==> config.mk <==
export PLATFORM = ihp-sg13g2
export DESIGN_NAME = control_unit
export DESIGN_NICKNAME = d
export VERILOG_FILES = /design/src/rtl/control_unit.sv
export SDC_FILE = /design/constraint.sdc
export NUM_CORES = 1
export LEC_CHECK = 0
export ABC_AREA = 1
export BUFFER_PORTS_ARGS = -buffer_cell sg13g2_buf_2
export CAP_MARGIN = 20
export CORE_AREA = 18 18 81 84
export DETAILED_ROUTE_END_ITERATION = 8
export DIE_AREA = 0 0 99 102
export PLACE_DENSITY = 0.47
export SLEW_MARGIN = 20
export SYNTH_ARGS = -nofsm -noshare
export SYNTH_HDL_FRONTEND = slang
export SYNTH_SLANG_ARGS = --single-unit
==> constraint.sdc <==
create_clock -name clk -period 0.95 [get_ports clk]
set_input_delay 0.19 -clock clk [delete_from_list [all_inputs] [get_ports clk]]
set_output_delay 0.19 -clock clk [all_outputs]
set_load 0.01 [all_outputs]
==> src/rtl/control_unit.sv <==
// Moore FSM controller for a multicycle MIPS-subset datapath (R-type, lw, sw, beq, addi, j).
// Sequences fetch/decode/execute/memory/writeback and decodes all mux selects and strobes from state.
module control_unit (
  input  logic       clk,
  input  logic       rst,
  input  logic [5:0] opcode,
  input  logic       zero,
  output logic [3:0] state,
  output logic [3:0] nextstate,
  output logic       regdst,
  output logic       memtoreg,
  output logic       regwrite,
  output logic       memread,
  output logic       memwrite,
  output logic       IorD,
  output logic       IRWrite,
  output logic [1:0] alusrcA,
  output logic [1:0] alusrcB,
  output logic [1:0] aluop,
  output logic [1:0] PCsrc,
  output logic       PCwrite,
  output logic       branch,
  output logic       jump,
  output logic       PCEn
);

  localparam int unsigned OpW = 6;
  localparam int unsigned StW = 4;

  localparam logic [OpW-1:0] OpR    = 6'b000000;
  localparam logic [OpW-1:0] OpLw   = 6'b100011;
  localparam logic [OpW-1:0] OpSw   = 6'b101011;
  localparam logic [OpW-1:0] OpBeq  = 6'b000100;
  localparam logic [OpW-1:0] OpAddi = 6'b001000;
  localparam logic [OpW-1:0] OpJ    = 6'b000010;

  typedef enum logic [StW-1:0] {
    S_FETCH  = 4'd0,
    S_DECODE = 4'd1,
    S_MEMADR = 4'd2,
    S_MEMRD  = 4'd3,
    S_MEMWB  = 4'd4,
    S_MEMWR  = 4'd5,
    S_EXEC   = 4'd6,
    S_ALUWB  = 4'd7,
    S_BRANCH = 4'd8,
    S_ADDIEX = 4'd9,
    S_ADDIWB = 4'd10,
    S_JUMP   = 4'd11
  } state_e;

  state_e state_q, state_d;

  // State register
  always_ff @(posedge clk or negedge rst) begin
    if (!rst) begin
      state_q <= S_FETCH;
    end else begin
      state_q <= state_d;
    end
  end

  // Next-state logic; opcode only matters in DECODE and MEMADR
  always_comb begin
    state_d = S_FETCH;
    case (state_q)
      S_FETCH:  state_d = S_DECODE;
      S_DECODE: begin
        case (opcode)
          OpLw, OpSw: state_d = S_MEMADR;
          OpR:        state_d = S_EXEC;
          OpBeq:      state_d = S_BRANCH;
          OpAddi:     state_d = S_ADDIEX;
          OpJ:        state_d = S_JUMP;
          default:    state_d = S_FETCH;
        endcase
      end
      S_MEMADR: state_d = (opcode == OpSw) ? S_MEMWR : S_MEMRD;
      S_MEMRD:  state_d = S_MEMWB;
      S_EXEC:   state_d = S_ALUWB;
      S_ADDIEX: state_d = S_ADDIWB;
      default:  state_d = S_FETCH;
    endcase
  end

  // Moore output decode; everything is held low while reset is asserted
  always_comb begin
    regdst   = 1'b0;
    memtoreg = 1'b0;
    regwrite = 1'b0;
    memread  = 1'b0;
    memwrite = 1'b0;
    IorD     = 1'b0;
    IRWrite  = 1'b0;
    alusrcA  = 2'b00;
    alusrcB  = 2'b00;
    aluop    = 2'b00;
    PCsrc    = 2'b00;
    PCwrite  = 1'b0;
    branch   = 1'b0;
    jump     = 1'b0;
    if (rst) begin
      case (state_q)
        S_FETCH: begin
          memread = 1'b1;
          IRWrite = 1'b1;
          alusrcB = 2'b01;
          PCwrite = 1'b1;
        end
        S_DECODE: alusrcB = 2'b11;
        S_MEMADR: begin
          alusrcA = 2'b01;
          alusrcB = 2'b10;
        end
        S_MEMRD: begin
          IorD    = 1'b1;
          memread = 1'b1;
        end
        S_MEMWB: begin
          regwrite = 1'b1;
          memtoreg = 1'b1;
        end
        S_MEMWR: begin
          IorD     = 1'b1;
          memwrite = 1'b1;
        end
        S_EXEC: begin
          alusrcA = 2'b01;
          aluop   = 2'b10;
        end
        S_ALUWB: begin
          regdst   = 1'b1;
          regwrite = 1'b1;
        end
        S_BRANCH: begin
          alusrcA = 2'b01;
          aluop   = 2'b01;
          PCsrc   = 2'b01;
          branch  = 1'b1;
        end
        S_ADDIEX: begin
          alusrcA = 2'b01;
          alusrcB = 2'b10;
        end
        S_ADDIWB: regwrite = 1'b1;
        S_JUMP: begin
          PCsrc   = 2'b10;
          jump    = 1'b1;
          PCwrite = 1'b1;
        end
        default: ;
      endcase
    end
  end

  // The gated copy of nextstate is export-only, so reset never reaches a flop D input
  assign state     = state_q;
  assign nextstate = rst ? state_d : S_FETCH;
  assign PCEn      = PCwrite | (branch & zero);

endmodule

-- Word level (Yosys, flattened, before mapping)
Index checks and enable logic that the tools add are counted.
W data, S select, Z words.
- equal/unequal tests: 16
- multiplexer cells: 32
- bitwise operators: 2
- reductions and logical operators: 9
- operators with widths (kind ; count):
    $pmux W4 S6 ; 1
    $mux W1 ; 22
    $pmux W4 S5 ; 1
    $eq A4 B3 Y1 const B ; 4
    $eq A4 B4 Y1 const B ; 4
    $eq A6 B6 Y1 const B ; 2
    $reduce_or A2 Y1 ; 5
    $eq A4 B2 Y1 const B ; 2
    $pmux W2 S2 ; 2
    $eq A6 B2 Y1 const B ; 1
    $eq A6 B3 Y1 const B ; 1
    $eq A6 B4 Y1 const B ; 1
    $logic_not A6 Y1 ; 1
    $mux W2 ; 3
    $pmux W2 S3 ; 1
    $eq A4 B1 Y1 const B ; 1
    $logic_not A4 Y1 ; 1
    $mux W4 ; 1
    $reduce_or A4 Y1 ; 1
    $mux W3 ; 1
    $reduce_or A3 Y1 ; 1
    $and A1 B1 Y1 ; 1
    $or A1 B1 Y1 ; 1
- bits in registers: 4
- input port bits: 9
- output and inout bits: 27
- word-level logic and storage cells: 60

-- Logic depth before layout (Yosys ltp)
Gate-level depths: netlist (run 1).
- word-level depth: 5
- mapped depth: 7
- gate-level depth less buffers: 7

-- Worst setup path after synthesis (run 1)
Ideal clock, no wire load.
- kind: register to output
- start point: register state_q[2] (netlist: state[2])
- end point: output PCEn
- data arrival time: 0.736 ns
- required time: 0.760 ns
- path slack: 0.024 ns
- stages on the path, launching flop included: 7
- path buffers: 0
- path through: dfrbpq_1 > inv_8 > nand2_2 > nor2_2 > inv_1 > nor2b_1 > a21o_1
- cells in the longest elaborated chain, start to end: 5
- elaborated cells on any way between the ends: 10
- classes of those cells: eq/ne: 2; mux: 4; bitwise: 2; reduce/logical: 2
- RTL lines (item ; line ; text):
    start: declaration ; 52 ; state_e state_q, state_d;
    start signal: assignment ; 59 ; state_q <= state_d;
    $eq A4 B4 Y1 ; 103 ; case (state_q)
    $mux W1 ; 103 ;
    $mux W1 ; 102 ; if (rst) begin
    named net branch ; 22 ; output logic branch,
    $and A1 B1 Y1 ; 159 ; assign PCEn = PCwrite | (branch & zero);
    $or A1 B1 Y1 ; 159 ;
    end: declaration ; 24 ; output logic PCEn
The timed path passes the listed nets, and every way through them passes these cells.

-- Worst setup path in the final report (run 1)
- start point: register state_q[2] (netlist: state[2])
- end point: output nextstate[1]
- cells in the longest elaborated chain, start to end: 3
- elaborated cells on any way between the ends: 8
- classes of those cells: eq/ne: 5; mux: 2; reduce/logical: 1
- RTL lines (item ; line ; text):
    $eq A4 B4 Y1 (tied with other cells) ; 66 ; case (state_q)
    $pmux W4 S6 (*) ; 66 ;
    $mux W4 (*) ; 158 ; assign nextstate = rst ? state_d : S_FETCH;
    end: declaration ; 9 ; output logic [3:0] nextstate,
Every way passes the cells marked *; elsewhere a longest branch is shown, timed or not.

==> flow_summary.yaml, run 1 <==
grt:
  groute.usage.overall_pct: 4.39
  number_of_global_route_vias_before_repair: 799
  antenna_found_initial: 0
  grt_overflow: 0
  grt_first_pass_wirelength_um: 4910
  grt_start_max_net_pins: 7
status:
  failed_checks: "negative setup slack"
  status: "complete, but fails checks"
detailed_routing:
  drt_iter0_markers: 60
  detail-route-antenna-nets: 0
  drt-pass1-iter-count: 4
  drt_drc_violations_left: 0
  route.detailed.wl_per_inst_um: 19.1
  num_vias: 847
  route.final.wire_length_um: 3300
  vias_per_cell: 4.90
clocking:
  cts.clk_slew.worst_paths_ps: 30
  htree_levels: 1
  tritoncts: "done"
  clk_latency_ps: 140
  clockBufferDepth: 2
  cts_root_buffer: "sg13g2_buf_2"
  numCtsBuffers: 3
  hold_buffers: 0
  cts_num_sinks: 4
power_and_ir_drop:
  peakVddDrop_v: 0.00472
  static-leakage-power_nw: 146
  powerDensity_nw_per_um2: 728
yosys:
  syn_nets: 99
  netlist_top_cells_area: "sg13g2_dfrbpq_1 (21%), sg13g2_nand2_1 (13%), sg13g2_nor2_2 (8.0%), sg13g2_nor2_1 (6.9%), sg13g2_nand3_1 (6.7%)"
  synthDominantCellAreaShare_pct: 20.6
  postSynth.topFlopCell: "sg13g2_dfrbpq_1"
  netlist_area_pre_place_sq_um: 953
  synth_comb_area_leader: "simple AND/OR/NAND/NOR gates"
  ys_seq_area_share_pct: 20.6
  synth_simple_gate_area_share_pct: 50.7
  synthesis.area_per_instance_sq_um: 10.6
  syn-instance-count: 90
  synth.yosys.warnings: 1
  synthXorXnorAreaFrac_pct: 0
  yosysUniqueCellTypes: 20
  synth_seq_cells: 4
  synth_area_leader_cell: "sg13g2_dfrbpq_1"
  synthMuxAreaShare_pct: 0
  synth_compound_gate_area_share_pct: 13.9
flow_run:
  cap_viol_max_count: 0
die:
  core-area_sq_um: 4010
  ioPinCount: 36
  placement_rows: 17
  chipHeight_um: 102
  initial_core_util_pct: 23.8
  tap_cells: 0
  die_w_um: 99
  die_area_sq_um: 10100
cells_and_area:
  nets: 184
  largest_register_ffs: 4
  area_growth_pct: 93.1
  fin_util_pct: 45.9
  most_frequent_cells_in_the_layout: "sg13g2_buf_2 (42), sg13g2_buf_1 (37), sg13g2_nand2_1 (12)"
  layout.cells.non_filler: 173
  layout.cells.most_common: "sg13g2_buf_2"
  layout-drive-gt1-share_pct: 53.8
  insertedDiodeCount: 0
sta:
  finalCriticalPeriod_ps: 1140
  worst_setup_margin_ps: -191
  worst_slew_pin_slew_ps: 167
  report.final.slew_viol_count: 0
  slew_headroom_pct: 93.3
  report.final.hold_viol_count: 0
  final_setup_skew_ps: 2.42
  rsz0062_at_grt: "yes"
  fin_tns_setup_ps: -2210
  fmaxAchievable_mhz: 876
  timing.final.crit_share_pct: 120
  worst_hold_margin_ps: 418
  report.final.setup_viol: 22
  fanout_violations: 0
place:
  dpl.cell_count: 158
  worst_slack_at_placement_ps: -85.5
  portBuffers: 34
  dp.final_hpwl_um: 2600
  gp_routability_congestion: 0.497
worst_hold_path:
  holdCritPathClass: "in2async"
worst_setup_path:
  endpoint_kind: "output port"
  required_worst_endpoint_ps: 760
  critPathMaxStageDelay_ps: 210
  timing.critical_path.fanout_max: 5
  worst-r2r-cell-count: 9
  worst_ep_arrival_time_ps: 950
  critical_path_class: "reg2out"
  slowest_stage_cell_crit_path: "sg13g2_dfrbpq_2"
  timing.critical_path.cells: "inv_8 > nand3_1 > o21ai_1 > nand2_2 > a21oi_2 > buf_2"
  timing.critical_path.from_type: "register"
==> per-stage QoR <==
step | cell area, sq um | power (mW)
after floorplan | 953 | 0.680
after global placement | 1510 | 1.05
after detailed placement | 1510 | 1.05
after CTS | 1690 | 1.26
after global routing | 1840 | 1.46
final | 1840 | 1.34
==> routing by layer <==
metal	up-vias	wire length [um]	GRT usage [%]
Metal2	379	1890	11.8
Metal4	0	50	0
Metal3	19	1360	6.32
Metal1	449	-	-
Metal5	-	0	0
==> final cells by class <==
cell class / count / area, sq um
clock buffers: 3 / 27.2
fillers: 275 / 2170
inverters: 14 / 111
multi-input cells: 67 / 689
flip-flops and latches: 4 / 203
tie cells: 1 / 7.26
repair buffers: 84 / 802
==> where the power goes <==
part           internal, mW  switching (mW)
logic                 0.436           0.456
clock network        0.0615          0.0412
registers             0.306          0.0382
total                 0.804           0.535
==> cells in the mapped netlist (2+ instances only) <==
| library cell | n |
|---|---|
| sg13g2_nor3_1 | 4 |
| sg13g2_nand2_2 | 5 |
| sg13g2_dfrbpq_1 | 4 |
| sg13g2_nor2_2 | 7 |
| sg13g2_a21oi_1 | 6 |
| sg13g2_nor3_2 | 2 |
| sg13g2_a21oi_2 | 2 |
| sg13g2_nor2_1 | 9 |
| sg13g2_inv_4 | 3 |
| sg13g2_o21ai_1 | 4 |
| sg13g2_nand2_1 | 17 |
| sg13g2_inv_1 | 10 |
| sg13g2_nand3_1 | 7 |
| sg13g2_buf_1 | 4 |
==> worst max-delay path, delay by kind of cell, from the launching register on <==
kind                   cells  cell delay (ps)
flip-flops                 1              210
AND/OR/NAND/NOR            2              250
buffers and inverters      2              120
AO/OA/AOI/OAI              2              230
==> worst paths after layout <==
kind	start	endpoint	slack [ps]
min reg2reg	state[0]	state[1]	510
min in group clk	opcode[3]	state[2]	440
min	rst	state[3]	420
max reg2reg	state[2]	state[1]	-120
max	state[2]	nextstate[1]	-190
max in group asynchronous	rst	state[1]	510
==> logic make-up after synthesis <==
family,after synthesis
other cells,1
simple gates,54
buf+inv,18
flops,4
compound gates,13
==> what timing repair did <==
| action | in CTS | in global routing |
|---|---|---|
| setup buffers | 11 | 4 |
| gates resized for setup | 24 | 18 |
| setup endpoints to repair | 22 | 24 |
| pin swaps | 10 | 14 |
| hold endpoints to repair | 0 | 0 |
Note: power is estimated with default switching activity, not from simulation.
==> run 2: changes to the inputs <==
--- a/config.mk
+++ b/config.mk
@@ -9,9 +9,12 @@
 export BUFFER_PORTS_ARGS = -buffer_cell sg13g2_buf_2
 export CAP_MARGIN = 20
 export CORE_AREA = 18 18 81 84
+export CTS_CLUSTER_DIAMETER = 50
+export CTS_CLUSTER_SIZE = 5
 export DETAILED_ROUTE_END_ITERATION = 8
 export DIE_AREA = 0 0 99 102
 export PLACE_DENSITY = 0.47
+export SETUP_SLACK_MARGIN = 0.2
 export SLEW_MARGIN = 20
 export SYNTH_ARGS = -nofsm -noshare
 export SYNTH_HDL_FRONTEND = slang
==> run 2 against run 1 <==
Net effect: the flow still finishes with violations (negative setup slack); die area unchanged; setup slack improved by 63 ps; routed wire length is 6.7% lower; non-clock buffer count shrank 4; largest cell class unchanged; flip-flop and latch count stayed put; global-route usage down 0.20 points.
==> flow_summary.yaml, run 2 (synthesis gave the netlist of run 1 again) <==
status:
  status: "complete, but fails checks"
  failed_checks: "negative setup slack"
power_and_ir_drop:
  peakVddDrop_v: 0.00680
  power.total_mw: 1.28
  powerDensity_nw_per_um2: 726
  static-leakage-power_nw: 148
cells_and_area:
  area_growth_pct: 85.7
  layout.cells.most_common: "sg13g2_buf_2"
  num-fill-cells: 281
  layout.cells.non_filler: 169
  finished_layout_cell_area_sq_um: 1770
  insertedDiodeCount: 0
  largest_register_ffs: 4
  layout-drive-gt1-share_pct: 55.6
  most_frequent_cells_in_the_layout: "sg13g2_buf_2 (43), sg13g2_buf_1 (36), sg13g2_nand2_2 (12)"
  footprint_of_the_multi_input_gates_sq_um: 700
  fin_util_pct: 44.1
  nets: 180
  seq_area_sq_um: 203
grt:
  grt_overflow: 0
  antenna_found_initial: 0
  groute.usage.overall_pct: 4.19
  grt_first_pass_wirelength_um: 4800
  grt_start_max_net_pins: 7
  number_of_global_route_vias_before_repair: 816
die:
  die_area_sq_um: 10100
  chipHeight_um: 102
  tap_cells: 0
  placement_rows: 17
  core-area_sq_um: 4010
  ioPinCount: 36
  initial_core_util_pct: 23.8
  die_w_um: 99
worst_setup_path:
  critical_path_class: "reg2out"
  timing.critical_path.fanout_max: 5
  timing.critical_path.from_type: "register"
  endpoint_kind: "output port"
  worst_reg2reg_path_startpoint: "state[1]"
  required_worst_endpoint_ps: 760
  crit_path_start: "state[1]"
  worst_ep_arrival_time_ps: 890
sta:
  fin_tns_setup_ps: -1860
  worst_setup_margin_ps: -129
  report.final.hold_viol_count: 0
  fmaxAchievable_mhz: 927
  finalCriticalPeriod_ps: 1080
  report.final.slew_viol_count: 0
  worst_slew_pin_slew_ps: 180
  timing.final.crit_share_pct: 114
  report.final.setup_viol: 22
  rsz0062_at_grt: "yes"
  final_setup_skew_ps: 4.17
  fanout_violations: 0
  slew_headroom_pct: 92.8
detailed_routing:
  vias_per_cell: 4.63
  num_vias: 782
  route.detailed.wl_per_inst_um: 18.2
  route.final.wire_length_um: 3080
  detail-route-antenna-nets: 0
  drt_iter0_markers: 38
  drt-pass1-iter-count: 4
  drt_drc_violations_left: 0
place:
  placedInstanceArea_sq_um: 1480
  dpl.cell_count: 150
  portBuffers: 34
  dp.final_hpwl_um: 2590
  gp_routability_congestion: 0.491
worst_hold_path:
  holdCritPathClass: "in2async"
clocking:
  cts_root_buffer: "sg13g2_buf_2"
  htree_levels: 1
  hold_buffers: 0
  cts.clk_slew.worst_paths_ps: 30
  clockBufferDepth: 2
  cts_num_sinks: 4
  clk_latency_ps: 140
  tritoncts: "done"
  numCtsBuffers: 3
flow_run:
  cap_viol_max_count: 0
==> run 2: timing repair <==
action | 4_1_cts | 5_1_grt
pin swaps | 12 | 8
endpoints found under the setup margin | 27 | 29
resized for setup | 18 | 13
setup buffers | 4 | 12
==> run 2: metal layers <==
layer,GRT usage [%],routed length [um],vias up
Metal5,0,0,-
Metal4,0,25,0
Metal3,6.13,1320,6
Metal2,11.1,1740,335
Metal1,-,-,441
==> run 2: power by group <==
part           switching (mW)  internal [mW]
clock network          0.0419         0.0615
registers              0.0558          0.307
logic                   0.436          0.382
total                   0.534          0.750
==> run 2: cell type report <==
type,count,share of cell area [%]
flip-flops and latches,4,11.5
clock buffers,3,1.54
tie cells,1,0.410
repair buffers,80,40.6
multi-input cells,67,39.6
inverters,14,6.36
==> run 2: path summary, 6_finish.rpt <==
kind	endpoint	slack (ps)	cells after the start
min reg2reg	state[1]	550	5
min in group clk	state[2]	430	6
max in group asynchronous	state[0]	510	2
min	state[2]	420	2
max reg2reg	state[3]	80	9
max	nextstate[3]	-130	7
==> run 2: through the flow <==
| stage | setup slack, ps | hold WS [ps] |
|---|---|---|
| 3_5_place_dp | -58.8 | 500 |
| 5_1_grt | -210 | 438 |
| 6_report | -129 | 420 |
| 2_1_floorplan | 76.3 | 287 |
| 4_1_cts | -137 | 429 |
| 3_3_place_gp | -57.5 | 500 |
==> run 2: critical path, stage by stage (launching register included) <==
cell and delay (ps):
sg13g2_dfrbpq_2 210, sg13g2_inv_4 40, sg13g2_nand2_2 70, sg13g2_nor2_2 100, sg13g2_buf_1 90, sg13g2_nand2_2 70
sg13g2_a21oi_2 80, sg13g2_buf_2 90
==> run 3: changes to the inputs <==
--- a/config.mk
+++ b/config.mk
@@ -10,11 +10,11 @@
 export CAP_MARGIN = 20
 export CORE_AREA = 18 18 81 84
 export CTS_CLUSTER_DIAMETER = 50
-export CTS_CLUSTER_SIZE = 5
 export DETAILED_ROUTE_END_ITERATION = 8
 export DIE_AREA = 0 0 99 102
 export PLACE_DENSITY = 0.47
 export SETUP_SLACK_MARGIN = 0.2
+export SKIP_CTS_REPAIR_TIMING = 1
 export SLEW_MARGIN = 20
 export SYNTH_ARGS = -nofsm -noshare
 export SYNTH_HDL_FRONTEND = slang
==> constraint.sdc (replaced) <==
create_clock -name clk -period 1.3 [get_ports clk]
set_input_delay 0.26 -clock clk [delete_from_list [all_inputs] [get_ports clk]]
set_output_delay 0.26 -clock clk [all_outputs]
set_load 0.01 [all_outputs]
==> run 3 against run 2 <==
Net effect: the run now ends clean; register-to-register slack gained 350 ps; routed wire length shrank 3.1%; critical endpoint is now nextstate[1]; flip-flop and latch count is the same; hold slack lost 89 ps.
==> flow_summary.yaml, run 3 (synthesis gave the netlist of run 1 again) <==
status:
  status: "complete, no violations"
power_and_ir_drop:
  p_switching_uw: 358
  p_comb_share_pct: 60.0
  static-leakage-power_nw: 164
  sw_frac_of_total_pct: 41.8
  intPower_uw: 497
  clockPowerShare_pct: 9.1
  peakVddDrop_v: 0.00940
  power.share.sequential_pct: 30.9
  powerDensity_nw_per_um2: 579
grt:
  antenna_found_initial: 0
  grt_start_max_net_pins: 8
  number_of_global_route_vias_before_repair: 702
  grt_overflow: 0
  grt_first_pass_wirelength_um: 4380
  groute.usage.overall_pct: 3.90
worst_setup_path:
  cpLargestDelayFamily: "buffers and inverters"
  cp.buffers_inverters: 4
  timing.critical_path.cells: "inv_4 > nand2_2 > buf_2 > inv_1 > a21oi_1 > nand2_1 > nand2_1 > a21oi_1 > buf_2"
  worst-r2r-cell-count: 7
  critical_path_cell_count: 9
  timing.critical_path.from_type: "register"
  endpoint_kind: "output port"
  reg2reg_to: "state[3]"
  timing.critical_path.fanout_max: 5
  crit_path_start: "state[1]"
  regToRegSetupSlack_ps: 430
  worst_reg2reg_path_startpoint: "state[2]"
  critical_path_class: "reg2out"
  crit_path_end: "nextstate[1]"
  required_worst_endpoint_ps: 1040
  slowest_stage_cell_crit_path: "sg13g2_dfrbpq_2"
  worst_ep_arrival_time_ps: 940
  critPathMaxStageDelay_ps: 210
die:
  ioPinCount: 36
  initial_core_util_pct: 23.8
  chipHeight_um: 102
  tap_cells: 0
  die_w_um: 99
  placement_rows: 17
  die_area_sq_um: 10100
  core-area_sq_um: 4010
sta:
  fin_tns_setup_ps: 0
  slew_headroom_pct: 94.9
  fanout_violations: 0
  report.final.slew_viol_count: 0
  report.final.setup_viol: 0
  timing.final.crit_share_pct: 92.2
  worst_slew_pin_slew_ps: 128
  fmaxAchievable_mhz: 834
  worst_setup_margin_ps: 102
  finalCriticalPeriod_ps: 1200
  report.final.hold_viol_count: 0
  rsz0062_at_grt: "yes"
  final_setup_skew_ps: 3.59
detailed_routing:
  drt_drc_violations_left: 0
  detail-route-antenna-nets: 0
  route.detailed.wl_per_inst_um: 20.6
  drt-pass1-iter-count: 4
  vias_per_cell: 4.97
  drt_iter0_markers: 29
  route.final.wire_length_um: 2990
  num_vias: 721
worst_hold_path:
  holdCritPathClass: "in2async"
clocking:
  cts.clk_slew.worst_paths_ps: 30
  cts_root_buffer: "sg13g2_buf_2"
  cts_num_sinks: 4
  htree_levels: 1
  clk_latency_ps: 140
  numCtsBuffers: 3
  clockBufferDepth: 2
  tritoncts: "done"
place:
  portBuffers: 34
  dpl.cell_count: 121
  dp.final_hpwl_um: 2360
  worst_slack_at_placement_ps: 86.5
  gp_routability_congestion: 0.499
cells_and_area:
  insertedDiodeCount: 0
  layout-drive-gt1-share_pct: 49.7
  largest_register_ffs: 4
  layout.cells.non_filler: 145
  num-fill-cells: 288
  most_frequent_cells_in_the_layout: "sg13g2_buf_2 (37), sg13g2_buf_1 (21), sg13g2_nand2_1 (16)"
  nets: 156
  area_growth_pct: 55.0
  layout.cells.most_common: "sg13g2_buf_2"
flow_run:
  cap_viol_max_count: 0
[run 3: final cells by class]
| class | instances | area [sq um] | area share [%] |
|---|---|---|---|
| Tie cell | 1 | 7.26 | 0.491 |
| Multi-Input combinational cell | 67 | 653 | 44.2 |
| Clock buffer | 3 | 27.2 | 1.84 |
| Inverter | 14 | 111 | 7.49 |
| Timing Repair Buffer | 56 | 475 | 32.2 |
| Sequential cell | 4 | 203 | 13.8 |
[run 3: power groups by stage]
stage / clock network (mW) / logic, mW / registers, mW
2_1_floorplan: 0 / 0.235 / 0.262
5_1_grt: 0.0881 / 0.570 / 0.269
4_1_cts: 0.0804 / 0.419 / 0.260
6_report: 0.0779 / 0.513 / 0.265
3_5_place_dp: 0 / 0.417 / 0.261
3_3_place_gp: 0 / 0.425 / 0.262
[run 3: stage by stage]
stage	total power, mW	util, %	cell area (sq um)	hold slack (ps)
detailed placement	0.678	30.9	1240	474
finish	0.855	36.8	1480	330
global route	0.927	36.8	1480	324
floorplan	0.497	-	953	357
CTS	0.759	31.6	1270	356
global placement	0.686	30.9	1240	486
[run 3: how the worst min path moves through the flow]
| stage | to | slack [ps] | cells after the start |
|---|---|---|---|
| after floorplan | state[0] | 360 | 0 |
| after global placement | state[2] | 490 | 3 |
| after detailed placement | state[2] | 470 | 4 |
| after CTS | state[2] | 360 | 1 |
| after global routing | state[2] | 320 | 1 |
| final | state[2] | 330 | 1 |
[run 3: layer usage]
layer   GRT usage (%)  vias to the layer above  wire length [um]
Metal1              -                      394                 -
Metal4              0                        0                26
Metal5              0                        -                 0
Metal2           9.69                      321              1550
Metal3           6.24                        6              1410
